$ cat src/rtl/ras_predecode_if.sv
// rtl/ras_predecode_if.sv - fetch-slot and RAS request bundle for ras_predecode
interface ras_predecode_if #(
    parameter int WIDTH = 32
);
    logic             valid_i;
    logic             ready_o;
    logic [WIDTH-1:0] pc_i;
    logic [31:0]      instr_i;
    logic             kill_i;
    logic             push_o;
    logic             pop_o;
    logic [WIDTH-1:0] ret_addr_o;

    modport master (
        output valid_i, pc_i, instr_i, kill_i,
        input  ready_o, push_o, pop_o, ret_addr_o
    );

    modport slave (
        input  valid_i, pc_i, instr_i, kill_i,
        output ready_o, push_o, pop_o, ret_addr_o
    );
endinterface

$ cat src/rtl/ras_predecode.sv
// rtl/ras_predecode.sv - call/return predecoder issuing RAS push/pop requests
// Optional RVC call/return decode enabled by defining RAS_COMPRESSED_EN.
module ras_predecode #(
    parameter int WIDTH = 32
) (
    input  logic            clk,
    input  logic            rst_ni,
    ras_predecode_if.slave  bus
);
    typedef enum logic {IDLE, PUSH_PEND} state_t;

    state_t           r_state;
    logic             r_push;
    logic             r_pop;
    logic [WIDTH-1:0] r_ret_addr;
    logic [WIDTH-1:0] r_pend_addr;

    logic             w_push;
    logic             w_pop;
    logic             w_co;
    logic [WIDTH-1:0] w_ret;
    logic             w_accept;
    logic [4:0]       w_rd;
    logic [4:0]       w_rs1;
    logic             w_rd_link;
    logic             w_rs1_link;
    logic             w_unused;

    assign w_rd       = bus.instr_i[11:7];
    assign w_rs1      = bus.instr_i[19:15];
    assign w_rd_link  = (w_rd == 5'd1) || (w_rd == 5'd5);
    assign w_rs1_link = (w_rs1 == 5'd1) || (w_rs1 == 5'd5);
    assign w_unused   = ^bus.instr_i[31:20];

    always_comb begin
        w_push = 1'b0;
        w_pop  = 1'b0;
        w_co   = 1'b0;
        w_ret  = bus.pc_i + WIDTH'(4);
        if (bus.instr_i[1:0] == 2'b11) begin
            if (bus.instr_i[6:0] == 7'b1101111) begin
                w_push = w_rd_link;
            end else if (bus.instr_i[6:0] == 7'b1100111 && bus.instr_i[14:12] == 3'b000) begin
                w_pop  = !w_rd_link && w_rs1_link;
                w_push = w_rd_link && (!w_rs1_link || (w_rd == w_rs1));
                w_co   = w_rd_link && w_rs1_link && (w_rd != w_rs1);
            end
        end
`ifdef RAS_COMPRESSED_EN
        else begin
            // Compressed forms: rd/rs1 share bits [11:7]; C.JALR links x1 implicitly.
            w_ret = bus.pc_i + WIDTH'(2);
            if (bus.instr_i[1:0] == 2'b01 && bus.instr_i[15:13] == 3'b001) begin
                w_push = 1'b1;
            end else if (bus.instr_i[1:0] == 2'b10 && bus.instr_i[6:2] == 5'd0 &&
                         w_rd != 5'd0) begin
                if (bus.instr_i[15:12] == 4'b1000) begin
                    w_pop = w_rd_link;
                end else if (bus.instr_i[15:12] == 4'b1001) begin
                    w_co   = (w_rd == 5'd5);
                    w_push = (w_rd != 5'd5);
                end
            end
        end
`endif
    end

    assign w_accept = bus.valid_i && (r_state == IDLE) && !bus.kill_i;

    always_ff @(posedge clk or negedge rst_ni) begin
        if (!rst_ni) begin
            r_state     <= IDLE;
            r_push      <= 1'b0;
            r_pop       <= 1'b0;
            r_ret_addr  <= '0;
            r_pend_addr <= '0;
        end else begin
            r_push <= 1'b0;
            r_pop  <= 1'b0;
            if (bus.kill_i) begin
                r_state <= IDLE;
            end else begin
                case (r_state)
                    IDLE: begin
                        if (w_accept) begin
                            if (w_co) begin
                                r_pop       <= 1'b1;
                                r_pend_addr <= w_ret;
                                r_state     <= PUSH_PEND;
                            end else begin
                                r_push <= w_push;
                                r_pop  <= w_pop;
                                if (w_push) begin
                                    r_ret_addr <= w_ret;
                                end
                            end
                        end
                    end
                    PUSH_PEND: begin
                        r_push     <= 1'b1;
                        r_ret_addr <= r_pend_addr;
                        r_state    <= IDLE;
                    end
                    default: r_state <= IDLE;
                endcase
            end
        end
    end

    assign bus.ready_o    = (r_state == IDLE);
    assign bus.push_o     = r_push;
    assign bus.pop_o      = r_pop;
    assign bus.ret_addr_o = r_ret_addr;
endmodule

$ cat src/flat_wrapper.sv
// flat-port wrapper written by rule: the top's interface ports become plain ports
module ras_predecode_flat 
#(
    parameter int WIDTH = 32
)
  (clk, rst_ni, bus_valid_i, bus_pc_i, bus_instr_i, bus_kill_i, bus_ready_o, bus_push_o, bus_pop_o, bus_ret_addr_o);
  ras_predecode_if #(.WIDTH(WIDTH)) bus_i ();
  input  logic clk;
  input  logic rst_ni;
  input wire logic [$bits(bus_i.valid_i)-1:0] bus_valid_i;
  input wire logic [$bits(bus_i.pc_i)-1:0] bus_pc_i;
  input wire logic [$bits(bus_i.instr_i)-1:0] bus_instr_i;
  input wire logic [$bits(bus_i.kill_i)-1:0] bus_kill_i;
  output wire logic [$bits(bus_i.ready_o)-1:0] bus_ready_o;
  output wire logic [$bits(bus_i.push_o)-1:0] bus_push_o;
  output wire logic [$bits(bus_i.pop_o)-1:0] bus_pop_o;
  output wire logic [$bits(bus_i.ret_addr_o)-1:0] bus_ret_addr_o;
  assign bus_i.valid_i = bus_valid_i;
  assign bus_i.pc_i = bus_pc_i;
  assign bus_i.instr_i = bus_instr_i;
  assign bus_i.kill_i = bus_kill_i;
  assign bus_ready_o = bus_i.ready_o;
  assign bus_push_o = bus_i.push_o;
  assign bus_pop_o = bus_i.pop_o;
  assign bus_ret_addr_o = bus_i.ret_addr_o;
  ras_predecode #(.WIDTH(WIDTH)) u_core (.clk(clk), .rst_ni(rst_ni), .bus(bus_i));
endmodule
$ cat config.mk
export PLATFORM = ihp-sg13g2
export DESIGN_NAME = ras_predecode_flat
export DESIGN_NICKNAME = d
export VERILOG_FILES = /design/src/rtl/ras_predecode_if.sv /design/src/rtl/ras_predecode.sv /design/src/flat_wrapper.sv
export SDC_FILE = /design/constraint.sdc
export NUM_CORES = 1
export LEC_CHECK = 0
export BUFFER_PORTS_ARGS = -buffer_cell sg13g2_buf_2
export CAP_MARGIN = 20
export CORE_MARGIN = 25
export CORE_UTILIZATION = 30
export DETAILED_ROUTE_END_ITERATION = 10
export GPL_TIMING_DRIVEN = 1
export PLACE_DENSITY = 0.56
export SYNTH_ARGS = -nofsm -noshare
export SYNTH_HDL_FRONTEND = slang
export SYNTH_SLANG_ARGS = --single-unit
$ cat constraint.sdc
create_clock -name clk -period 5.2 [get_ports clk]
set_clock_uncertainty 0.2 [all_clocks]
set_input_delay 1.04 -clock clk [delete_from_list [all_inputs] [get_ports clk]]
set_output_delay 1.04 -clock clk [all_outputs]
set_load 0.03 [all_outputs]
======== Word-level counts from Yosys, hierarchy flattened ========
Cells that the tools add are included.
word-level totals
  output and inout bits ................... 35
  input port bits ......................... 68
  logic and storage cells ................. 61
  register bits after elaboration ......... 67
operators by class
  bitwise operators ....................... 2
  eq/ne operators ......................... 12
  muxes and demuxes ....................... 25
  reduce and logical (&&, ||, !) cells .... 16
  add/subtract/negate cells ............... 1
operators by type and width
  operator                                                               number
  32-bit 2-to-1 mux                                                      3
  32-bit case mux with 2 select lines                                    1
  32-bit by 3-bit adder with 32-bit output, second input constant        1
  1-bit 2-to-1 mux                                                       19
  7-bit equality test, second input constant                             2
  5-bit by 1-bit equality test with 1-bit output, second input constant  2
  5-bit by 3-bit equality test with 1-bit output, second input constant  2
  4-bit AND reduction                                                    2
  1-bit logical AND                                                      7
  5-bit equality test                                                    1
  5-bit != test                                                          1
  2-bit by 1-bit != test with 1-bit output, second input constant        2
  1-bit case mux with 2 select lines                                     2
  1-bit logical NOT                                                      3
  3-bit logical NOT                                                      1
  1-bit logical OR                                                       3
  2-bit equality test, second input constant                             1
  2-bit != test, second input constant                                   1
  1-bit inverter                                                         2

======== Longest topological paths before layout ========
Gate-level depths: netlist (run 1).
  word-level depth ........................ 12
  mapped depth ............................ 8
  mapped depth without buffers ............ 6

======== Worst setup path before layout (run 1) ========
No wires, ideal clock.
  path type ............................... input to register
  start point ............................. in bus_pc_i[14]
  end point ............................... reg u_core.r_ret_addr[31] (netlist: u_core.bus.ret_addr_o[31])
  stages .................................. 6
  data required time ...................... 4,862 ps
  buffers on the path ..................... 0
  library setup time ...................... 138 ps
  arrival ................................. 2,113 ps
  setup slack ............................. 2,749 ps
  cell sequence ........................... nand4_1 > nor4_2 > nand4_1 > or4_1 > xor2_1 > a221oi_1
between the ends
  cells in the longest elaborated chain, start to end .. 5
ends and longest elaborated chain
  what                                      RTL line              text
  start, declared                           flat_wrapper.sv:11    input wire logic [$bits(bus_i.pc_i)-1:0] bus_pc_i;
  32-bit by 3-bit adder with 32-bit output  ras_predecode.sv:39   w_ret = bus.pc_i + WIDTH'(4);
  32-bit 2-to-1 mux                         ras_predecode.sv:93   if (w_push) begin
  32-bit 2-to-1 mux                         ras_predecode.sv:86   if (w_co) begin
  32-bit 2-to-1 mux                         ras_predecode.sv:85   if (w_accept) begin
  32-bit case mux with 2 select lines       ras_predecode.sv:83   case (r_state)
  end signal, assigned                      ras_predecode.sv:94   r_ret_addr <= w_ret;
  end signal, assigned                      ras_predecode.sv:101  r_ret_addr <= r_pend_addr;
  end, declared                             ras_predecode.sv:15   logic [WIDTH-1:0] r_ret_addr;
Every way passes these cells. The select of a mux whose other input is x is not followed.
A chain may end at the register's enable or synchronous reset.

======== Worst setup path after layout (run 1) ========
  start point ............................. in bus_pc_i[2]
  end point ............................... reg u_core.r_ret_addr[21] (netlist: u_core.bus.ret_addr_o[21])
The elaborated chain is that of the path after synthesis.

==> results.toml, run 1 <==
[hold_path]
min_path_type = "reg -> reg"
hp-start = "u_core.bus.ret_addr_o[24]$_DFFE_PN0P_"
hold_path_depth = 2
hold_end = "u_core.bus.ret_addr_o[24]$_DFFE_PN0P_"

[clock_network]
clkSlewWorstSetupHoldPaths_ns = 0.03
hold_buffers = 0
cts_tree = "done"
postCtsSetupRepairBufs = 0
root_buffer = "buf_8"
clk_latency_ns = 0.29
cts_sinks = 67
htreeDepth = 4
cts_made_buffers = 17
clockBufferDepth = 2
post_cts_resize_count = 0

[timing]
setup_viol_count_final = 0
slew_headroom_pct = 78.27
slew_violations = 0
drv_fanout = 1
finalHoldViolCount = 0
max_freq_mhz = 379.1
worstMarginPinSlew_ns = 0.5449
tns_ns = 0
min_period_ns = 2.638
rsz0062_at_grt = "no"
fin_crit_sh_pct = 50.73

[setup_path]
end_kind = "register"
cpPeakStageDelay_ns = 0.47
startpoint_type = "input pin"
critPathTopFamily = "simple AND/OR/NAND/NOR gates"
arrival_ns = 2.59
path_class = "in -> reg"
worst-r2r-setup-slack_ns = 3.19
crit_chain = "buf_2 -> nand4_1 -> nor4_2 -> nand2_1 -> xor2_1 -> a21o_1 -> o21ai_1"
r2r_start = "u_core.r_state$_DFF_PN0_"
cp_slowest_cell = "nand4_1"
cp_num_buf_inv = 1
required_ns = 5.16
ff2ff_path_depth = 9
reg2reg_to = "u_core.bus.ret_addr_o[29]$_DFFE_PN0P_"
crit_fanout = 8

[cells_and_area]
stdcell_area_mm2 = 0.008038
multi_input_area_mm2 = 0.002811
layout.nets = 530
area_delta_synth_final_pct = 27.78
post-route-util_pct = 39.91
n_antenna_cell = 0
fillers = 1265
register_area_mm2 = 0.003282
drive_gt1_share_pct = 23.47

[logic_synthesis]
yosys.area.top_type = "dfrbpq_1"
synth-warning-count = 1
synth_nets = 405
syn_inst = 337
yosysSeqAreaShare_pct = 52.18
synth_area_per_cell_um2 = 18.67
synth_area_leaders = "dfrbpq_1, mux2_1, xnor2_1"
synthesis.area_mm2 = 0.006291
synthDistinctLibCells = 26
synth_seq_cells = 67
synth_top_cell_area_share_pct = 52.18

[route]
routedWlPerCell_um = 28.85
first_pass_iters = 4
vias_per_cell = 5.746
wirelength_mm = 13.64
drc = 0
num_vias = 2718
drt_iter0_markers = 98
final_antenna_net_count = 0

[power]
swShare_pct = 15.97
p_clk_share_pct = 46.0
peakVddDrop_uv = 1553
leakage_nw = 801.9
combPwrFrac_pct = 4.6
p_int_w = 0.001198
p_sw_w = 0.0002278
power_density_mw_per_mm2 = 177.4
seqPwrFrac_pct = 49.4

[grt]
use_metal4_pct = 0
antenna_found_initial = 0
grt_pass1_vias = 2976
grt_util_metal2_pct = 11.90
grt_max_degree = 17
grt_use_total_pct = 4.907
grt_pass1_wl_mm = 20.84
busiest_layer = "Metal2"
metal3_usage_pct = 8.113
overflow = 0

[place]
portBuffers = 90
hpwl_mm = 11.14
gp_congestion = 0.5486
place_area_mm2 = 0.007218

[run_status]
violations = "fanout limit"
status = "complete, but fails checks"

[die]
coreArea_mm2 = 0.02014
die_area_mm2 = 0.03795
start_util_pct = 31.23
ios = 103
rows = 37
taps = 0
die_h_um = 194.8
die_x_um = 194.8

[flow_run]
drv_cap = 0
-- how the worst max path moves through the flow --
stage / end / depth (start not counted) / from
6_report: u_core.bus.ret_addr_o[21]$_DFFE_PN0P_ / 7 / bus_pc_i[2]
5_1_grt: u_core.bus.ret_addr_o[20]$_DFFE_PN0P_ / 7 / bus_pc_i[2]
4_1_cts: u_core.bus.ret_addr_o[21]$_DFFE_PN0P_ / 7 / bus_pc_i[2]
3_5_place_dp: u_core.bus.ret_addr_o[19]$_DFFE_PN0P_ / 7 / bus_pc_i[2]
3_3_place_gp: u_core.bus.ret_addr_o[29]$_DFFE_PN0P_ / 10 / bus_instr_i[15]
2_1_floorplan: u_core.bus.ret_addr_o[31]$_DFFE_PN0P_ / 6 / bus_pc_i[14]
-- area by class of cell --
class	count	area share, %
clock inverter	13	0.8804
multi-input combinational	240	34.97
inverter	14	0.9481
timing repair buffer	122	13.05
clock buffer	17	9.323
sequential	67	40.84
-- state kept, by name (all words and copies together) (netlist names) --
name	flops
u_core.bus.pop_o	1
u_core.r_state	1
u_core.bus.ret_addr_o	32
u_core.bus.push_o	1
u_core.r_pend_addr	32
-- power groups by stage --
| stage | logic (W) | clock network, W | registers (W) |
|---|---|---|---|
| floorplan | 0.0000225 | 0 | 0.000717 |
| global placement | 0.0000660 | 0 | 0.000710 |
| detailed placement | 0.0000669 | 0 | 0.000710 |
| CTS | 0.0000673 | 0.000667 | 0.000704 |
| global route | 0.0000732 | 0.000691 | 0.000704 |
| finish | 0.0000662 | 0.000656 | 0.000704 |
-- cell usage in the layout (no fill, tap or decap), types with 7 or more instances in the layout --
master	instances
nor3_1	8
nand4_1	7
dfrbpq_1	67
a21oi_1	21
xor2_1	12
buf_16	16
buf_2	90
inv_1	27
nor2_1	26
buf_1	32
nand3_1	14
nand2_1	27
xnor2_1	18
mux2_1	47
o21ai_1	17
a21o_1	8
nand2b_1	9
-- cells in the mapped netlist --
master and count:
a21oi_1 21, a21o_1 8, nor2_2 1, and3_1 4, nor2b_1 2, o21ai_1 17, dfrbpq_1 67, and4_1 1
buf_2 3, xor2_1 12, nand2b_1 9, nand4_1 7, nand2_1 27, a221oi_1 4, or2_1 1, nor3_1 8
or4_1 1, inv_1 14, nand3_1 14, mux2_1 47, and2_1 3, nor4_1 6, nor4_2 3, xnor2_1 18
nor2_1 26, buf_1 13
-- logic make-up after synthesis --
logic type / synth area share, %
AOI/OAI and AO/OA: 8.018
DFF: 52.18
and+or+nand+nor: 16.18
muxes: 13.56
buffers and inverters: 3.144
xor gates and xnor gates: 6.922
-- worst register-to-register path, delay by kind of cell (launching register included) --
kind                   cells  stage delay [ns]
AOI/OAI and AO/OA          2             0.44
buffers and inverters      4             0.76
and+or+nand+nor            3             0.30
DFF                        1             0.20
-- routing by layer --
metal   wire, µm  share of wire (%)
Metal2      7392                 54
Metal4        19               0.14
Metal5         0                  0
Metal3      6232                 46
-- through the flow --
step | hold WS (ns) | total power [W] | setup WS [ns] | instances
after floorplan | 0.07927 | 0.0007391 | 2.749 | 337
after global placement | 0.07225 | 0.0007758 | 2.293 | 443
after CTS | 0.08452 | 0.001438 | 2.573 | 473
final | 0.08003 | 0.001426 | 2.562 | 473
after global routing | 0.1005 | 0.001469 | 2.327 | 473
after detailed placement | 0.07684 | 0.0007768 | 2.279 | 443
(Power assumes the default switching activity.)
==> inputs of run 2 (changes only) <==
- PLACE_DENSITY: 0.56 -> 0.58
- clock period: 5.2 -> 2.2 ns (I/O delays scaled with it)
==> run 2 against run 1 <==
- the run still ends with fanout limit unresolved
- register-to-register slack got worse by 2.8 ns
- hold slack got worse by 0.0014 ns
- non-clock buffer count up 11
- cell count is 2.3% higher
- sequential share of layout area decreased by 0.64 points
- flip-flop and latch count is the same
- highest routed layer unchanged
==> results.toml, run 2 (synthesized netlist as in run 1, its figures left out) <==
[run_status]
status = "complete, but fails checks"
violations = "fanout limit"

[clock_network]
clkSlewWorstSetupHoldPaths_ns = 0.03
cts_made_buffers = 17
cts_sinks = 67
postCtsSetupRepairBufs = 0
root_buffer = "buf_8"
post_cts_resize_count = 0
clk_latency_ns = 0.29
htreeDepth = 4
clockBufferDepth = 2
cts_tree = "done"
hold_buffers = 0

[power]
combPwrFrac_pct = 4.7
p_sw_w = 0.0005514
seqPwrFrac_pct = 49.2
power_density_mw_per_mm2 = 414.3
swShare_pct = 16.30
leakage_nw = 798.8
p_int_w = 0.002832
peakVddDrop_uv = 6387
p_clk_share_pct = 46.2
total_power_w = 0.003384

[timing]
max_freq_mhz = 512.8
slew_headroom_pct = 71.88
rsz0062_at_grt = "no"
finalHoldViolCount = 0
worstMarginPinSlew_ns = 0.7050
min_period_ns = 1.950
slew_violations = 0
drv_fanout = 1
fin_crit_sh_pct = 88.64
hold_ws_ns = 0.07863
setup_viol_count_final = 0

[cells_and_area]
mostFrequentLayoutCells = "buf_2, dfrbpq_1, mux2_1, buf_1"
final_common_cell = "buf_2"
layout.nets = 541
stdcell_area_mm2 = 0.008167
area_delta_synth_final_pct = 29.82
n_antenna_cell = 0
drive_gt1_share_pct = 24.59

[die]
die_x_um = 194.8
ios = 103
die_area_mm2 = 0.03795
start_util_pct = 31.23
die_h_um = 194.8
coreArea_mm2 = 0.02014
rows = 37
taps = 0

[route]
final_antenna_net_count = 0
drc = 0
vias_per_cell = 5.893
wirelength_mm = 14.20
routedWlPerCell_um = 29.34
num_vias = 2852
first_pass_iters = 4
drt_iter0_markers = 114

[setup_path]
arrival_ns = 1.93
ff2ff_path_depth = 7
startpoint_type = "input pin"
r2r_start = "u_core.r_state$_DFF_PN0_"
crit_fanout = 8
worst-r2r-setup-slack_ns = 0.38
path_class = "in -> reg"
startpoint = "bus_instr_i[15]"
end_kind = "register"
required_ns = 2.17

[grt]
grt_max_degree = 17
grt_use_total_pct = 5.109
antenna_found_initial = 0
grt_pass1_wl_mm = 21.63
overflow = 0
grt_pass1_vias = 3083

[hold_path]
hp-start = "u_core.bus.ret_addr_o[18]$_DFFE_PN0P_"
min_path_type = "reg -> reg"
hold_path_depth = 2

[flow_run]
drv_cap = 0

[place]
gp_congestion = 0.5843
hpwl_mm = 11.37
place_area_mm2 = 0.007347
portBuffers = 90
[run 2: stage by stage]
stage	setup WS [ns]	TNS (ns)	std cells	util (%)
detailed placement	-0.1152	-1.873	454	36.48
floorplan	0.3487	0	337	-
finish	0.2499	0	484	40.55
CTS	0.1977	0	484	40.55
global route	0.05819	0	484	40.55
global placement	-0.08374	-1.255	454	36.48
[run 2: critical path, cell delays in order]
cell	delay [ns]
buf_2	0.05
inv_1	0.03
nor4_1	0.20
nand2_1	0.09
a221oi_1	0.58
buf_8	0.23
buf_4	0.14
mux2_1	0.17
[run 2: per-layer routing]
metal | vias up | track usage, % | wire [µm]
Metal2 | 1312 | 12.46 | 7797
Metal1 | 1513 | - | -
Metal3 | 27 | 8.390 | 6334
Metal4 | 0 | 0 | 67
Metal5 | - | 0 | 0
[run 2: worst paths after layout]
kind                                                         end
max reg2reg                 u_core.bus.ret_addr_o[7]$_DFFE_PN0P_
min in group asynchronous  u_core.bus.ret_addr_o[16]$_DFFE_PN0P_
min                        u_core.bus.ret_addr_o[18]$_DFFE_PN0P_
max                         u_core.bus.ret_addr_o[7]$_DFFE_PN0P_
max in group asynchronous  u_core.bus.ret_addr_o[27]$_DFFE_PN0P_
min reg2reg                u_core.bus.ret_addr_o[18]$_DFFE_PN0P_
[run 2: power by group through the flow]
stage | Combinational (W) | Clock (W) | Sequential (W)
finish | 0.000158 | 0.00156 | 0.00166
global route | 0.000176 | 0.00164 | 0.00166
floorplan | 0.0000531 | 0 | 0.00169
global placement | 0.000157 | 0 | 0.00168
detailed placement | 0.000160 | 0 | 0.00168
CTS | 0.000160 | 0.00159 | 0.00166
[run 2: area by class of cell]
type	count	area (µm²)
multi-input combinational	240	2811
clock buffer	17	749.3
clock inverter	13	70.76
inverter	14	76.20
timing repair buffer	133	1178
sequential	67	3282
fill	1246	11970
